--- config.mk ---
export PLATFORM = asap7
export DESIGN_NAME = mips_stage_decoder
export DESIGN_NICKNAME = d
export VERILOG_FILES = /design/src/rtl/mips_stage_decoder_pkg.sv /design/src/rtl/mips_stage_decoder_tuse_tnew_table.sv /design/src/rtl/mips_stage_decoder.sv
export SDC_FILE = /design/constraint.sdc
export NUM_CORES = 1
export LEC_CHECK = 0
export ABC_AREA = 0
export BUFFER_PORTS_ARGS = -buffer_cell BUFx2_ASAP7_75t_R
export CORE_ASPECT_RATIO = 0.6
export CORE_MARGIN = 1
export CORE_UTILIZATION = 41
export CORNER = BC
export DETAILED_ROUTE_END_ITERATION = 10
export MAX_ROUTING_LAYER = M5
export PLACE_DENSITY = 0.95
export SLEW_MARGIN = 15
export SYNTH_ARGS = -nofsm -noshare
export SYNTH_HDL_FRONTEND = slang
export SYNTH_SLANG_ARGS = --single-unit
--- constraint.sdc ---
# times in ps, capacitances in fF
create_clock -name vclk -period 410
set_input_delay 82 -clock vclk [all_inputs]
set_output_delay 82 -clock vclk [all_outputs]
set_load 1 [all_outputs]
--- src/rtl/mips_stage_decoder_pkg.sv ---
// Shared decode constants and control-code enums for the per-stage MIPS decoder.
// Optional feature macro used by the top: CTRL_START_ONCE_EN.
package mips_stage_decoder_pkg;

    localparam logic [5:0] OP_RTYPE = 6'h00;
    localparam logic [5:0] OP_JAL   = 6'h03;
    localparam logic [5:0] OP_BEQ   = 6'h04;
    localparam logic [5:0] OP_BNE   = 6'h05;
    localparam logic [5:0] OP_ADDI  = 6'h08;
    localparam logic [5:0] OP_ANDI  = 6'h0C;
    localparam logic [5:0] OP_ORI   = 6'h0D;
    localparam logic [5:0] OP_LUI   = 6'h0F;
    localparam logic [5:0] OP_LB    = 6'h20;
    localparam logic [5:0] OP_LH    = 6'h21;
    localparam logic [5:0] OP_LW    = 6'h23;
    localparam logic [5:0] OP_SB    = 6'h28;
    localparam logic [5:0] OP_SH    = 6'h29;
    localparam logic [5:0] OP_SW    = 6'h2B;

    localparam logic [5:0] FN_JR    = 6'h08;
    localparam logic [5:0] FN_MFHI  = 6'h10;
    localparam logic [5:0] FN_MTHI  = 6'h11;
    localparam logic [5:0] FN_MFLO  = 6'h12;
    localparam logic [5:0] FN_MTLO  = 6'h13;
    localparam logic [5:0] FN_MULT  = 6'h18;
    localparam logic [5:0] FN_MULTU = 6'h19;
    localparam logic [5:0] FN_DIV   = 6'h1A;
    localparam logic [5:0] FN_DIVU  = 6'h1B;
    localparam logic [5:0] FN_ADD   = 6'h20;
    localparam logic [5:0] FN_SUB   = 6'h22;
    localparam logic [5:0] FN_AND   = 6'h24;
    localparam logic [5:0] FN_OR    = 6'h25;
    localparam logic [5:0] FN_SLT   = 6'h2A;
    localparam logic [5:0] FN_SLTU  = 6'h2B;

    localparam logic [3:0] TUSE_NONE = 4'd3;

    typedef enum logic [3:0] {
        CLS_NONE, CLS_RALU, CLS_IALU, CLS_LUI,
        CLS_LOAD, CLS_STORE, CLS_BRANCH, CLS_JAL,
        CLS_JR, CLS_MD, CLS_MT, CLS_MF
    } instr_cls_e;

    typedef enum logic [3:0] {
        CMP_NONE = 4'd0, CMP_BEQ = 4'd1, CMP_BNE = 4'd2
    } cmp_op_e;

    typedef enum logic [3:0] {
        NPC_PC4 = 4'd0, NPC_BRANCH = 4'd1, NPC_JAL = 4'd2, NPC_JR = 4'd3
    } npc_op_e;

    typedef enum logic [3:0] {
        EXT_ZERO = 4'd0, EXT_SIGN = 4'd1, EXT_LUI = 4'd2
    } ext_op_e;

    typedef enum logic [3:0] {
        ALU_ADD = 4'd0, ALU_SUB = 4'd1, ALU_AND = 4'd2, ALU_OR = 4'd3,
        ALU_SLT = 4'd4, ALU_SLTU = 4'd5, ALU_PASSB = 4'd6
    } alu_op_e;

    typedef enum logic [3:0] {
        SRCB_RT = 4'd0, SRCB_IMM = 4'd1
    } srcb_sel_e;

    typedef enum logic [3:0] {
        WD_ALU = 4'd0, WD_MEM = 4'd1, WD_PC8 = 4'd2, WD_HILO = 4'd3
    } wd_sel_e;

    typedef enum logic [3:0] {
        MDU_NONE = 4'd0, MDU_MULT = 4'd1, MDU_MULTU = 4'd2,
        MDU_DIV = 4'd3, MDU_DIVU = 4'd4, MDU_MFHI = 4'd5,
        MDU_MFLO = 4'd6, MDU_MTHI = 4'd7, MDU_MTLO = 4'd8
    } mdu_op_e;

    typedef enum logic [3:0] {
        MEM_WORD = 4'd0, MEM_HALF = 4'd1, MEM_BYTE = 4'd2
    } mem_op_e;

endpackage

--- src/rtl/mips_stage_decoder_tuse_tnew_table.sv ---
// Hazard timing lookup: instruction class to operand Tuse and result Tnew.
module mips_stage_decoder_tuse_tnew_table
    import mips_stage_decoder_pkg::*;
(
    input  instr_cls_e cls,
    output logic [3:0] tuse_rs,
    output logic [3:0] tuse_rt,
    output logic [3:0] tnew
);

    always_comb begin
        tuse_rs = TUSE_NONE;
        tuse_rt = TUSE_NONE;
        tnew    = 4'd0;
        unique case (cls)
            CLS_RALU: begin
                tuse_rs = 4'd1;
                tuse_rt = 4'd1;
                tnew    = 4'd2;
            end
            CLS_IALU: begin
                tuse_rs = 4'd1;
                tnew    = 4'd2;
            end
            CLS_LUI:  tnew = 4'd2;
            CLS_LOAD: begin
                tuse_rs = 4'd1;
                tnew    = 4'd3;
            end
            CLS_STORE: begin
                tuse_rs = 4'd1;
                tuse_rt = 4'd2;
            end
            CLS_BRANCH: begin
                tuse_rs = 4'd0;
                tuse_rt = 4'd0;
            end
            CLS_JAL:  tnew = 4'd1;
            CLS_JR:   tuse_rs = 4'd0;
            CLS_MD: begin
                tuse_rs = 4'd1;
                tuse_rt = 4'd1;
            end
            CLS_MT:   tuse_rs = 4'd1;
            CLS_MF:   tnew = 4'd2;
            default: ;
        endcase
    end

endmodule

--- src/rtl/mips_stage_decoder.sv ---
// Per-stage MIPS instruction decoder: controls, register fields, Tuse/Tnew.
// Define CTRL_START_ONCE_EN to fire mdu_start only once while new_instr is held.
module mips_stage_decoder
    import mips_stage_decoder_pkg::*;
(
    input  logic        clk,
    input  logic        rst_n,
    input  logic [31:0] instr,
    input  logic        new_instr,
    output logic [3:0]  tuse_rs,
    output logic [3:0]  tuse_rt,
    output logic [3:0]  tnew,
    output logic [4:0]  rs,
    output logic [4:0]  rt,
    output logic [15:0] imm16,
    output logic [25:0] imm26,
    output logic [4:0]  shamt,
    output logic [3:0]  cmpOp,
    output logic [3:0]  nPcOp,
    output logic [3:0]  extOp,
    output logic        md,
    output logic        mt,
    output logic        mf,
    output logic [3:0]  srcASel,
    output logic [3:0]  srcBSel,
    output logic [3:0]  aluOp,
    output logic [4:0]  regDst,
    output logic [3:0]  regWdSel,
    output logic [3:0]  d1Sel,
    output logic [3:0]  d2Sel,
    output logic [3:0]  mduOp,
    output logic        mdu_start,
    output logic        memWrite,
    output logic [3:0]  memOp
);

    logic [5:0] op;
    logic [5:0] funct;
    instr_cls_e cls;

    assign op    = instr[31:26];
    assign funct = instr[5:0];
    assign imm16 = instr[15:0];
    assign imm26 = instr[25:0];
    assign shamt = instr[10:6];
    assign srcASel = 4'd0;

    always_comb begin
        cls   = CLS_NONE;
        aluOp = ALU_ADD;
        extOp = EXT_ZERO;
        memOp = MEM_WORD;
        cmpOp = CMP_NONE;
        mduOp = MDU_NONE;
        unique case (op)
            OP_RTYPE: begin
                unique case (funct)
                    FN_ADD:   cls = CLS_RALU;
                    FN_SUB:   begin cls = CLS_RALU; aluOp = ALU_SUB;  end
                    FN_AND:   begin cls = CLS_RALU; aluOp = ALU_AND;  end
                    FN_OR:    begin cls = CLS_RALU; aluOp = ALU_OR;   end
                    FN_SLT:   begin cls = CLS_RALU; aluOp = ALU_SLT;  end
                    FN_SLTU:  begin cls = CLS_RALU; aluOp = ALU_SLTU; end
                    FN_JR:    cls = CLS_JR;
                    FN_MULT:  begin cls = CLS_MD; mduOp = MDU_MULT;  end
                    FN_MULTU: begin cls = CLS_MD; mduOp = MDU_MULTU; end
                    FN_DIV:   begin cls = CLS_MD; mduOp = MDU_DIV;   end
                    FN_DIVU:  begin cls = CLS_MD; mduOp = MDU_DIVU;  end
                    FN_MFHI:  begin cls = CLS_MF; mduOp = MDU_MFHI;  end
                    FN_MFLO:  begin cls = CLS_MF; mduOp = MDU_MFLO;  end
                    FN_MTHI:  begin cls = CLS_MT; mduOp = MDU_MTHI;  end
                    FN_MTLO:  begin cls = CLS_MT; mduOp = MDU_MTLO;  end
                    default: ;
                endcase
            end
            OP_ADDI: begin cls = CLS_IALU; extOp = EXT_SIGN; end
            OP_ANDI: begin cls = CLS_IALU; aluOp = ALU_AND; end
            OP_ORI:  begin cls = CLS_IALU; aluOp = ALU_OR;  end
            OP_LUI: begin
                cls   = CLS_LUI;
                aluOp = ALU_PASSB;
                extOp = EXT_LUI;
            end
            OP_LW: begin cls = CLS_LOAD; extOp = EXT_SIGN; end
            OP_LH: begin cls = CLS_LOAD; extOp = EXT_SIGN; memOp = MEM_HALF; end
            OP_LB: begin cls = CLS_LOAD; extOp = EXT_SIGN; memOp = MEM_BYTE; end
            OP_SW: begin cls = CLS_STORE; extOp = EXT_SIGN; end
            OP_SH: begin cls = CLS_STORE; extOp = EXT_SIGN; memOp = MEM_HALF; end
            OP_SB: begin cls = CLS_STORE; extOp = EXT_SIGN; memOp = MEM_BYTE; end
            OP_BEQ: begin cls = CLS_BRANCH; cmpOp = CMP_BEQ; end
            OP_BNE: begin cls = CLS_BRANCH; cmpOp = CMP_BNE; end
            OP_JAL: cls = CLS_JAL;
            default: ;
        endcase
    end

    always_comb begin
        nPcOp    = NPC_PC4;
        regDst   = 5'd0;
        regWdSel = WD_ALU;
        srcBSel  = SRCB_RT;
        memWrite = 1'b0;
        md       = 1'b0;
        mt       = 1'b0;
        mf       = 1'b0;
        unique case (cls)
            CLS_RALU: regDst = instr[15:11];
            CLS_IALU, CLS_LUI: begin
                regDst  = instr[20:16];
                srcBSel = SRCB_IMM;
            end
            CLS_LOAD: begin
                regDst   = instr[20:16];
                srcBSel  = SRCB_IMM;
                regWdSel = WD_MEM;
            end
            CLS_STORE: begin
                srcBSel  = SRCB_IMM;
                memWrite = 1'b1;
            end
            CLS_BRANCH: nPcOp = NPC_BRANCH;
            CLS_JAL: begin
                nPcOp    = NPC_JAL;
                regDst   = 5'd31;
                regWdSel = WD_PC8;
            end
            CLS_JR: nPcOp = NPC_JR;
            CLS_MD: md = 1'b1;
            CLS_MT: mt = 1'b1;
            CLS_MF: begin
                mf       = 1'b1;
                regDst   = instr[15:11];
                regWdSel = WD_HILO;
            end
            default: ;
        endcase
    end

    mips_stage_decoder_tuse_tnew_table u_table (
        .cls     (cls),
        .tuse_rs (tuse_rs),
        .tuse_rt (tuse_rt),
        .tnew    (tnew)
    );

    // Unread operands report register 0 and select the constant-zero path.
    assign rs    = (tuse_rs == TUSE_NONE) ? 5'd0 : instr[25:21];
    assign rt    = (tuse_rt == TUSE_NONE) ? 5'd0 : instr[20:16];
    assign d1Sel = {3'd0, (cls != CLS_NONE) && (tuse_rs == TUSE_NONE)};
    assign d2Sel = {3'd0, (cls != CLS_NONE) && (tuse_rt == TUSE_NONE)};

`ifdef CTRL_START_ONCE_EN
    logic fired_q;
    logic fired_d;

    assign mdu_start = md & new_instr & rst_n & ~fired_q;
    assign fired_d   = mdu_start ? 1'b1 : (new_instr ? fired_q : 1'b0);

    always_ff @(posedge clk or negedge rst_n) begin
        if (!rst_n) fired_q <= 1'b0;
        else        fired_q <= fired_d;
    end
`else
    logic unused_clk;
    assign unused_clk = clk;
    assign mdu_start  = md & new_instr & rst_n;
`endif

endmodule

=== Word level (Yosys, flattened, before mapping) ===
Cells that the tools add are included.

* $lt $le $gt $ge: 0
* Multiplexer cells: 22
* Add/sub/neg operators: 0
* Shift-type cells: 0
* Divide/modulo/power cells: 0
* Equal/unequal tests: 41
* Multiply operators: 0
* Reduce and logical (&&, ||, !) cells: 22
* Bitwise gates (word level): 2

{| class="wikitable"
|+ Operators by type and width
! kind !! number
|-
| 6-bit == test, second input constant || 12
|-
| 6-bit by 5-bit == test with 1-bit output, second input constant || 8
|-
| 4-bit case mux with 8 select lines || 1
|-
| 6-bit by 4-bit == test with 1-bit output, second input constant || 5
|-
| 4-bit case mux with 7 select lines || 1
|-
| 2-bit case mux with 3 select lines || 4
|-
| 4-bit case mux with 5 select lines || 1
|-
| 4-bit by 2-bit == test with 1-bit output, second input constant || 4
|-
| 4-bit by 3-bit == test with 1-bit output, second input constant || 4
|-
| 4-bit == test, second input constant || 4
|-
| 2-bit case mux with 2 select lines || 4
|-
| 2-bit OR reduction || 8
|-
| 3-bit case mux with 5 select lines || 1
|-
| 5-bit case mux with 3 select lines || 1
|-
| 6-bit by 3-bit == test with 1-bit output, second input constant || 2
|-
| 3-bit case mux with 4 select lines || 1
|-
| 3-bit OR reduction || 4
|-
| 4-bit OR reduction || 3
|-
| 6-bit OR reduction || 2
|-
| 5-bit two-way mux || 2
|-
| 7-bit OR reduction || 1
|-
| 6-bit by 2-bit == test with 1-bit output, second input constant || 1
|-
| 6-bit zero test || 1
|-
| 1-bit two-way mux || 5
|-
| 5 further kinds || 7
|}

* Input bits: 35
* Latch bits: 0
* Word-level logic and storage cells: 87
* ROM bits: 0
* Memory bits (writable): 0
* Flip-flop bits (word level): 0
* Memories kept: 0

=== Logic depth before layout (Yosys ltp) ===
Gate-level depths: netlist (run 1).

* Depth after elaboration: 9
* Mapped depth: 8

=== By module ===
Synthesis (run 1) repeated with hierarchy kept, for this count alone.

* Cell total of the unflattened synthesis: 236
* Area total of the unflattened synthesis: 20.995 sq um

{| class="wikitable"
|+ By module, submodules not included
! module !! area an instance (sq um) !! sequential area each (sq um) !! times used !! cells each
|-
| mips_stage_decoder || 18.021 || 0.000 || 1 || 206
|-
| mips_stage_decoder_tuse_tnew_table || 2.974 || 0.000 || 1 || 30
|}

=== Worst setup path after synthesis (run 1) ===
Ideal clock, no wire load.

* Path type: input port to output port
* From: in instr[31]
* To: out regDst[0]
* Buffers on the path: 2
* Data arrival time: 237.1 ps
* Path slack: 90.9 ps
* Cell stages on the path: 8
* Required time: 328.0 ps
* Cells stage by stage: BUFx6f -> OR4x1 -> NOR2x2 -> AND4x1 -> OA21x2 -> BUFx6f -> OR2x6 -> AO221x2

* Longest elaborated chain between the ends: 6
* Elaborated cells on any way between the ends: 28
* Classes of those cells: 19 x eq/ne; 2 x mux; 7 x reduce/logical

{| class="wikitable"
|+ RTL lines
! element !! RTL line !! text
|-
| start, declared || mips_stage_decoder.sv:8 || <nowiki>input logic [31:0] instr,</nowiki>
|-
| 6-bit by 4-bit == test with 1-bit output (tied with other cells) || mips_stage_decoder.sv:55 || <nowiki>unique case (op)</nowiki>
|-
| 3-bit OR reduction (no line) or 2-bit OR reduction (tied branches) || - ||
|-
| 4-bit case mux with 7 select lines (*) || mips_stage_decoder.sv:55 ||
|-
| 4-bit by 2-bit == test with 1-bit output (tied with other cells) || mips_stage_decoder.sv:106 || <nowiki>unique case (cls)</nowiki>
|-
| 3-bit OR reduction (no line) or 2-bit OR reduction (tied branches) || - ||
|-
| 5-bit case mux with 3 select lines (*) || mips_stage_decoder.sv:106 ||
|-
| end, declared || mips_stage_decoder.sv:27 || <nowiki>output logic [4:0] regDst,</nowiki>
|}

Mark *: on every way between the ends. The rest lies on a longest branch, timed or not.

=== Worst setup path in the final report (run 1) ===
* From: in instr[31]
* To: out rs[4]

* Longest elaborated chain between the ends: 8
* Elaborated cells on any way between the ends: 32
* Classes of those cells: 22 x eq/ne; 3 x mux; 7 x reduce/logical

{| class="wikitable"
|+ RTL lines
! element !! RTL line !! text
|-
| 6-bit by 4-bit == test with 1-bit output (tied with other cells) || mips_stage_decoder.sv:55 ||
|-
| 3-bit OR reduction (no line) or 2-bit OR reduction (tied branches) || - ||
|-
| 4-bit case mux with 7 select lines (*) || mips_stage_decoder.sv:55 ||
|-
| 4-bit == test (tied with other cells) || mips_stage_decoder_tuse_tnew_table.sv:15 || <nowiki>unique case (cls)</nowiki>
|-
| 6-bit OR reduction (no line) or 2-bit OR reduction (tied branches) || - ||
|-
| 2-bit case mux with 2 select lines (*) || mips_stage_decoder_tuse_tnew_table.sv:15 ||
|-
| 4-bit by 2-bit == test with 1-bit output (*) || mips_stage_decoder.sv:147 || <nowiki>assign rs = (tuse_rs == TUSE_NONE) ? 5'd0 : instr[25:21];</nowiki>
|-
| 5-bit two-way mux (*) || mips_stage_decoder.sv:147 ||
|-
| end, declared || mips_stage_decoder.sv:13 || <nowiki>output logic [4:0] rs,</nowiki>
|}

Marks and branches as above.

==> metrics list, run 1 <==
* Via total after detailed routing: 1860
- Internal cell power: 0.0000258 W
* Flip-flop and latch area: 0 µm²
* Area inside the core boundary: 41.2 µm²
- From bottom edge to top edge, the die measures 7.13 µm.
- Data required, critical path: 328 ps
- Endpoint arrival time on the critical path: 267 ps
* RSZ-0062 raised after global routing: no
* Nature of the critical path startpoint: input port
* Ant diodes: 0
- The pre-antenna-repair detailed-routing pass consisted of 2 iterations.
- The final max-slew violation count was 0.
- Number of hold violations in the final report: 0
- Detail Placement HPWL: 473 µm
- The detailed router put a total of 209 µm of wire on M2.
* Vias in the first global route: 1726
- In this run the worst setup path terminates at rs[4].
- Result of the run: complete, no violations
- The floorplan step defined a die boundary enclosing 75.3 µm².
- The worst pin sits at a relative slew slack of 0.879.
* Syn_area_per_cell: 0.0870 µm²
- Power share of the combinational group: 1.000
* Area of the multi-input gates: 10.7 µm²
* Final total power: 0.0000535 W
* Min-delay worst type: in -> out
- After routing, the total negative slack on setup checks comes to 0 ps.
- Post-CTS timing repair inserted 0 buffers for setup.
- In the routed design, unresolved DRC markers number 0.
- Of the total power, the share spent switching nets is 0.517.
* Compound-cell area share of the yosys netlist: 0.226
- For this run the aggregate overflow at the end of global routing stands at 0.
- Clock network power share: 0
- The cell count after synthesis came out at 207.
- Synth-to-layout area growth: 19.8%
- Dividing total power by cell area gives a power density of 2480 nW/µm².
* Maximum ir drop on the vdd rail: 0.000561 V
- Starting density of the core: 0.437
* Total wire length: 533 µm
- In this run the core area contains 18 standard-cell rows.
- Share of synthesized area occupied by flip-flops and latches: 0
- In this run, post-CTS repair resized a total of 0 instances.
* Number of clock buffer instances in the layout: 0
- Instance count along the most critical hold path: 0
- Of the total synthesized cell area, the portion taken by AND, OR, NAND and NOR gates is 0.348.
- After detailed routing, the number of vias per cell comes to 6.35.
* GP Congestion: 0.534
- Post-CTS Hold Buffers: 0
- Once detail routing completed, the nets flagged for antenna violations numbered 0.
- Most common cell after layout, fill and taps aside: BUFx2_ASAP7_75t_R
* Combinational family with the most area after synthesis: buffers and inverters
* Number of library cell types mapped by synthesis: 33
* Class of the most critical setup path: in -> out
- Maximum clock frequency: 2860 MHz
- Number of warnings reported in the yosys synthesis log: 1
- There are 0 flip-flops and latches.
- Drt initial violations: 35
- The worst setup path is captured at an output pin.
- Combined global-route utilization of all metal layers: 0.100
- Number of top-level pins: 158
* Routed wirelength normalized by instance count: 1.82 µm
- Max FO, Critical Path: 8
- Max-cap check violation count: 0
- Fill count: 244
- The count of buffers added on input and output ports is 107.
- Ratio of cells with drive above 1 in the final layout: 0.584
- The worst path needs 349 ps of the cycle, external delays included.
- Entering global routing, the biggest net connects 14 pins.
- In this run the cell area of the synthesized design comes to 18.0 µm².
* Routed wl M3: 191 µm
* Worst setup startpoint: instr[31]
- The routed design uses 76 µm of M4 wire.
- Leak: 14.2 nW
* Post-route fraction of the period consumed by the critical path: 0.852
- The die is 10.6 µm wide.
- Of the total synthesized cell area, the portion taken by full adders, half adders and majority gates is 0.
- For this run, the post-layout net count is 294.
- Switching Power: 0.0000277 W
* Reg power frac: 0
- Setup violations remaining at the end of the flow were counted as 0.
* Commonest non-fill, non-tap cells in the layout: BUFx2_ASAP7_75t_R (107), TIELOx1_ASAP7_75t_R (30), INVx1_ASAP7_75t_R (16), AND2x2_ASAP7_75t_R (15), AND3x1_ASAP7_75t_R (10)
- Slew of the pin with the lowest slew margin: 38.7 ps
* Synthesized-area fraction occupied by xor and xnor cells: 0.0178
* Global-route wire length before repair: 788 µm
[per-layer routing]
layer / up-vias / track usage / part of all wire
M3: 181 / 0.123 / 0.36
M1: 698 / - / -
M6: 0 / - / 0
M5: 0 / 0.0374 / 0.10
M7: - / - / 0
M2: 894 / 0.197 / 0.39
M4: 87 / 0.0221 / 0.14
[logic make-up (layout without fill, tap and decap cells)]
logic type / Yosys count / count (layout)
other cells: 1 / 30
buf+inv: 103 / 124
compound gates: 35 / 35
xor+xnor: 2 / 2
simple gates: 66 / 66
[layout make-up]
cell class / count / area share
inverter: 17 / 0.0351
multi-input combinational: 103 / 0.494
tap: 36 / 0.0486
tie: 30 / 0.0608
timing repair buffer: 107 / 0.361
[how the worst min path moves through the flow]
stage               startpoint   endpoint  slack, ps
CTS                  instr[10]  imm16[10]        164
global placement     instr[10]  imm16[10]        164
finish               instr[10]  imm16[10]        164
global route         instr[10]  imm16[10]        164
floorplan            new_instr  mdu_start        173
detailed placement   instr[10]  imm16[10]        164
[per-stage QoR]
step | setup slack [ps] | hold WS (ps) | util | instance area (µm²) | instances
finish | 60.7 | 164 | 0.524 | 21.6 | 293
global route | 56.1 | 164 | 0.524 | 21.6 | 293
CTS | 62.5 | 164 | 0.524 | 21.6 | 293
detailed placement | 62.7 | 164 | 0.524 | 21.6 | 293
global placement | 64.1 | 164 | 0.524 | 21.6 | 293
floorplan | 90.9 | 173 | - | 19.3 | 236
[synthesized netlist by cell type]
library cell          instances  share of area
NAND2x1_ASAP7_75t_R           7          0.034
AO22x1_ASAP7_75t_R            1         0.0073
OR2x6_ASAP7_75t_R             1         0.0097
AND4x1_ASAP7_75t_R            4          0.023
BUFx4f_ASAP7_75t_R            1         0.0065
AND2x2_ASAP7_75t_R           15          0.073
AND3x1_ASAP7_75t_R           10          0.049
OR3x1_ASAP7_75t_R             7          0.034
AOI211x1_ASAP7_75t_R          1         0.0097
XOR2x2_ASAP7_75t_R            1         0.0089
AO33x2_ASAP7_75t_R            2          0.016
OR4x1_ASAP7_75t_R             3          0.017
XNOR2x2_ASAP7_75t_R           1         0.0089
NOR2x2_ASAP7_75t_R            1         0.0081
OR3x2_ASAP7_75t_R             2          0.011
OAI21x1_ASAP7_75t_R           2          0.013
NOR3x1_ASAP7_75t_R            1         0.0089
BUFx3_ASAP7_75t_R             1         0.0049
NOR2x1_ASAP7_75t_R            8          0.039
INVx1_ASAP7_75t_R            16          0.039
TIELOx1_ASAP7_75t_R           1         0.0024
AO21x1_ASAP7_75t_R            8          0.039
AO32x1_ASAP7_75t_R            5          0.032
OA211x2_ASAP7_75t_R           2          0.013
INVx2_ASAP7_75t_R             1         0.0032
OR5x1_ASAP7_75t_R             2          0.013
OA21x2_ASAP7_75t_R            9          0.051
AND5x1_ASAP7_75t_R            2          0.013
OR2x4_ASAP7_75t_R             1         0.0065
BUFx6f_ASAP7_75t_R            3          0.024
OR2x2_ASAP7_75t_R             2         0.0097
BUFx2_ASAP7_75t_R            81           0.33
AO221x2_ASAP7_75t_R           5          0.045
[power by group through the flow]
stage               combinational (W)  sequential [W]  clock, W
CTS                         0.0000533               0         0
global placement            0.0000526               0         0
detailed placement          0.0000532               0         0
floorplan                   0.0000473               0         0
finish                      0.0000535               0         0
global route                0.0000560               0         0
[worst max-delay path: stages]
cell	delay, ps
BUFx2_ASAP7_75t_R	18
OR4x1_ASAP7_75t_R	37
NOR2x2_ASAP7_75t_R	14
AND4x1_ASAP7_75t_R	30
AOI211x1_ASAP7_75t_R	15
AO21x1_ASAP7_75t_R	32
OA21x2_ASAP7_75t_R	22
BUFx2_ASAP7_75t_R	14
Note: power is estimated with default switching activity, not from simulation.
==> run 2: changes to the inputs <==
--- a/config.mk
+++ b/config.mk
@@ -13,7 +13,7 @@
 export CORNER = BC
 export DETAILED_ROUTE_END_ITERATION = 10
 export MAX_ROUTING_LAYER = M5
-export PLACE_DENSITY = 0.95
+export PLACE_DENSITY = 0.89
 export SLEW_MARGIN = 15
 export SYNTH_ARGS = -nofsm -noshare
 export SYNTH_HDL_FRONTEND = slang
==> metrics list, run 2 (same netlist as run 1, synthesis figures left out) <==
* Result of the run: complete, no violations
* Power per cell area: 2470 nW/µm²
- In this run, placement finished with an instance count of 293.
- After the first detailed-routing iteration, the DRC count stood at 57.
- At the pin with the least slew margin, the transition time is 37.9 ps.
* Routed wirelength normalized by instance count: 1.80 µm
- In the final design database the tool counted 294 nets.
* Maximum number of pins on one net before global-route repair: 14
* DRT antenna net count: 0
* Fraction of the core area covered by cells at the end of the flow: 0.524
- Of the cells placed in the final design, the portion with a size suffix greater than 1 is 0.584.
- Hold is met by 164 ps.
* Layout Cells excl Fill: 293
* Post-CTS resize count: 0
- The area growth from synthesis to layout is 19.8%.
* Nature of the critical path startpoint: input port
- Maximum clock frequency: 2870 MHz
- Most common cell after layout, fill and taps aside: BUFx2_ASAP7_75t_R
* Rows: 18
* Area inside the core boundary: 41.2 µm²
* Normalized max-slew margin: 0.881
- After detailed routing, the number of vias per cell comes to 6.44.
* Setup crit end kind: output pin
* Starting density of the core: 0.437
- The library cells used most frequently in the layout, excluding fill and tap cells, are BUFx2_ASAP7_75t_R (107), TIELOx1_ASAP7_75t_R (30), INVx1_ASAP7_75t_R (16), AND2x2_ASAP7_75t_R (15), AND3x1_ASAP7_75t_R (10).
- The repair_antennas step left the layout with diodes totalling 0.
* Height of the die: 7.13 µm
- The first global-routing pass estimated 789 µm of wire.
- Port Buffers: 107
- Flip-flop and latch area: 0 µm²
- Class of the most critical setup path: in -> out
* Floorplan die area: 75.3 µm²
- Endpoint arrival time on the critical path: 267 ps
- Total wire length: 527 µm
* Max FO, Critical Path: 9
- The layout has 0 clock buffers.
- Max-cap check violation count: 0
- Setup slack closes at 61.3 ps.
* Leak: 14.2 nW
- The final layout contains a sequential cell count of 0.
- After global routing the overflow that remains totals 0.
* Placement-stage worst setup slack: 61.9 ps
- In the final timing run, aggregate negative setup slack is 0 ps.
- The min-delay analysis places its worst path in the category in -> out.
- Number of detailed-routing iterations run before antenna repair: 4
* Detail Placement HPWL: 476 µm
- Data required, critical path: 328 ps
- Number of hold violations in the final report: 0
- Maximum ir drop on the vdd rail: 0.000539 V
* Residual DRC: 0
- In this run the post-CTS setup repair buffer count came out at 0.
- Post-route fraction of the period consumed by the critical path: 0.851
* Via total after detailed routing: 1886
- The number of global-route vias before repair came to 1739.
- Final setup violating endpoints: 0
* GP Congestion: 0.565
* Number of top-level pins: 158
- Combined global-route utilization of all metal layers: 0.101
- The routed design could run at a clock period as short as 349 ps.
* Post-CTS Hold Buffers: 0
- The final max-slew violation count is 0.
- RSZ-0062 raised after global routing: no
- Die width: 10.6 µm
-- run 2: path summary, 6_finish.rpt --
| check | from | end | cells past startpoint |
|---|---|---|---|
| worst max-delay path | instr[29] | rs[2] | 8 |
| worst min-delay path | instr[6] | imm16[6] | 0 |
-- run 2: through the flow --
stage,instance area [µm²],power [W]
after global placement,21.6,0.0000527
after global routing,21.6,0.0000560
after detailed placement,21.6,0.0000532
after floorplan,19.3,0.0000473
after CTS,21.6,0.0000533
final,21.6,0.0000533
-- run 2: power breakdown --
group          internal, W  switching [W]
clock network            0              0
registers                0              0
logic            0.0000258      0.0000275
total            0.0000258      0.0000275
-- run 2: layer usage --
| metal | vias up | track usage | wire length, µm |
|---|---|---|---|
| M6 | 0 | - | 0 |
| M4 | 99 | 0.0232 | 89 |
| M3 | 220 | 0.127 | 189 |
| M7 | - | - | 0 |
| M5 | 0 | 0.0438 | 64 |
| M1 | 698 | - | - |
| M2 | 869 | 0.189 | 184 |
-- run 2: area by class of cell --
| class | count | area [µm²] |
|---|---|---|
| fill | 284 | 19.6 |
| inverter | 17 | 0.758 |
| multi-input combinational | 103 | 10.7 |
| tap | 36 | 1.05 |
| tie | 30 | 1.31 |
| timing repair buffer | 107 | 7.80 |
-- run 2: worst max-delay path, stage by stage --
cell and delay [ps]:
BUFx2_ASAP7_75t_R 19, OR4x1_ASAP7_75t_R 37, NOR2x2_ASAP7_75t_R 14, AND4x1_ASAP7_75t_R 30
AOI211x1_ASAP7_75t_R 15, AO21x1_ASAP7_75t_R 32, OA21x2_ASAP7_75t_R 21, BUFx2_ASAP7_75t_R 14
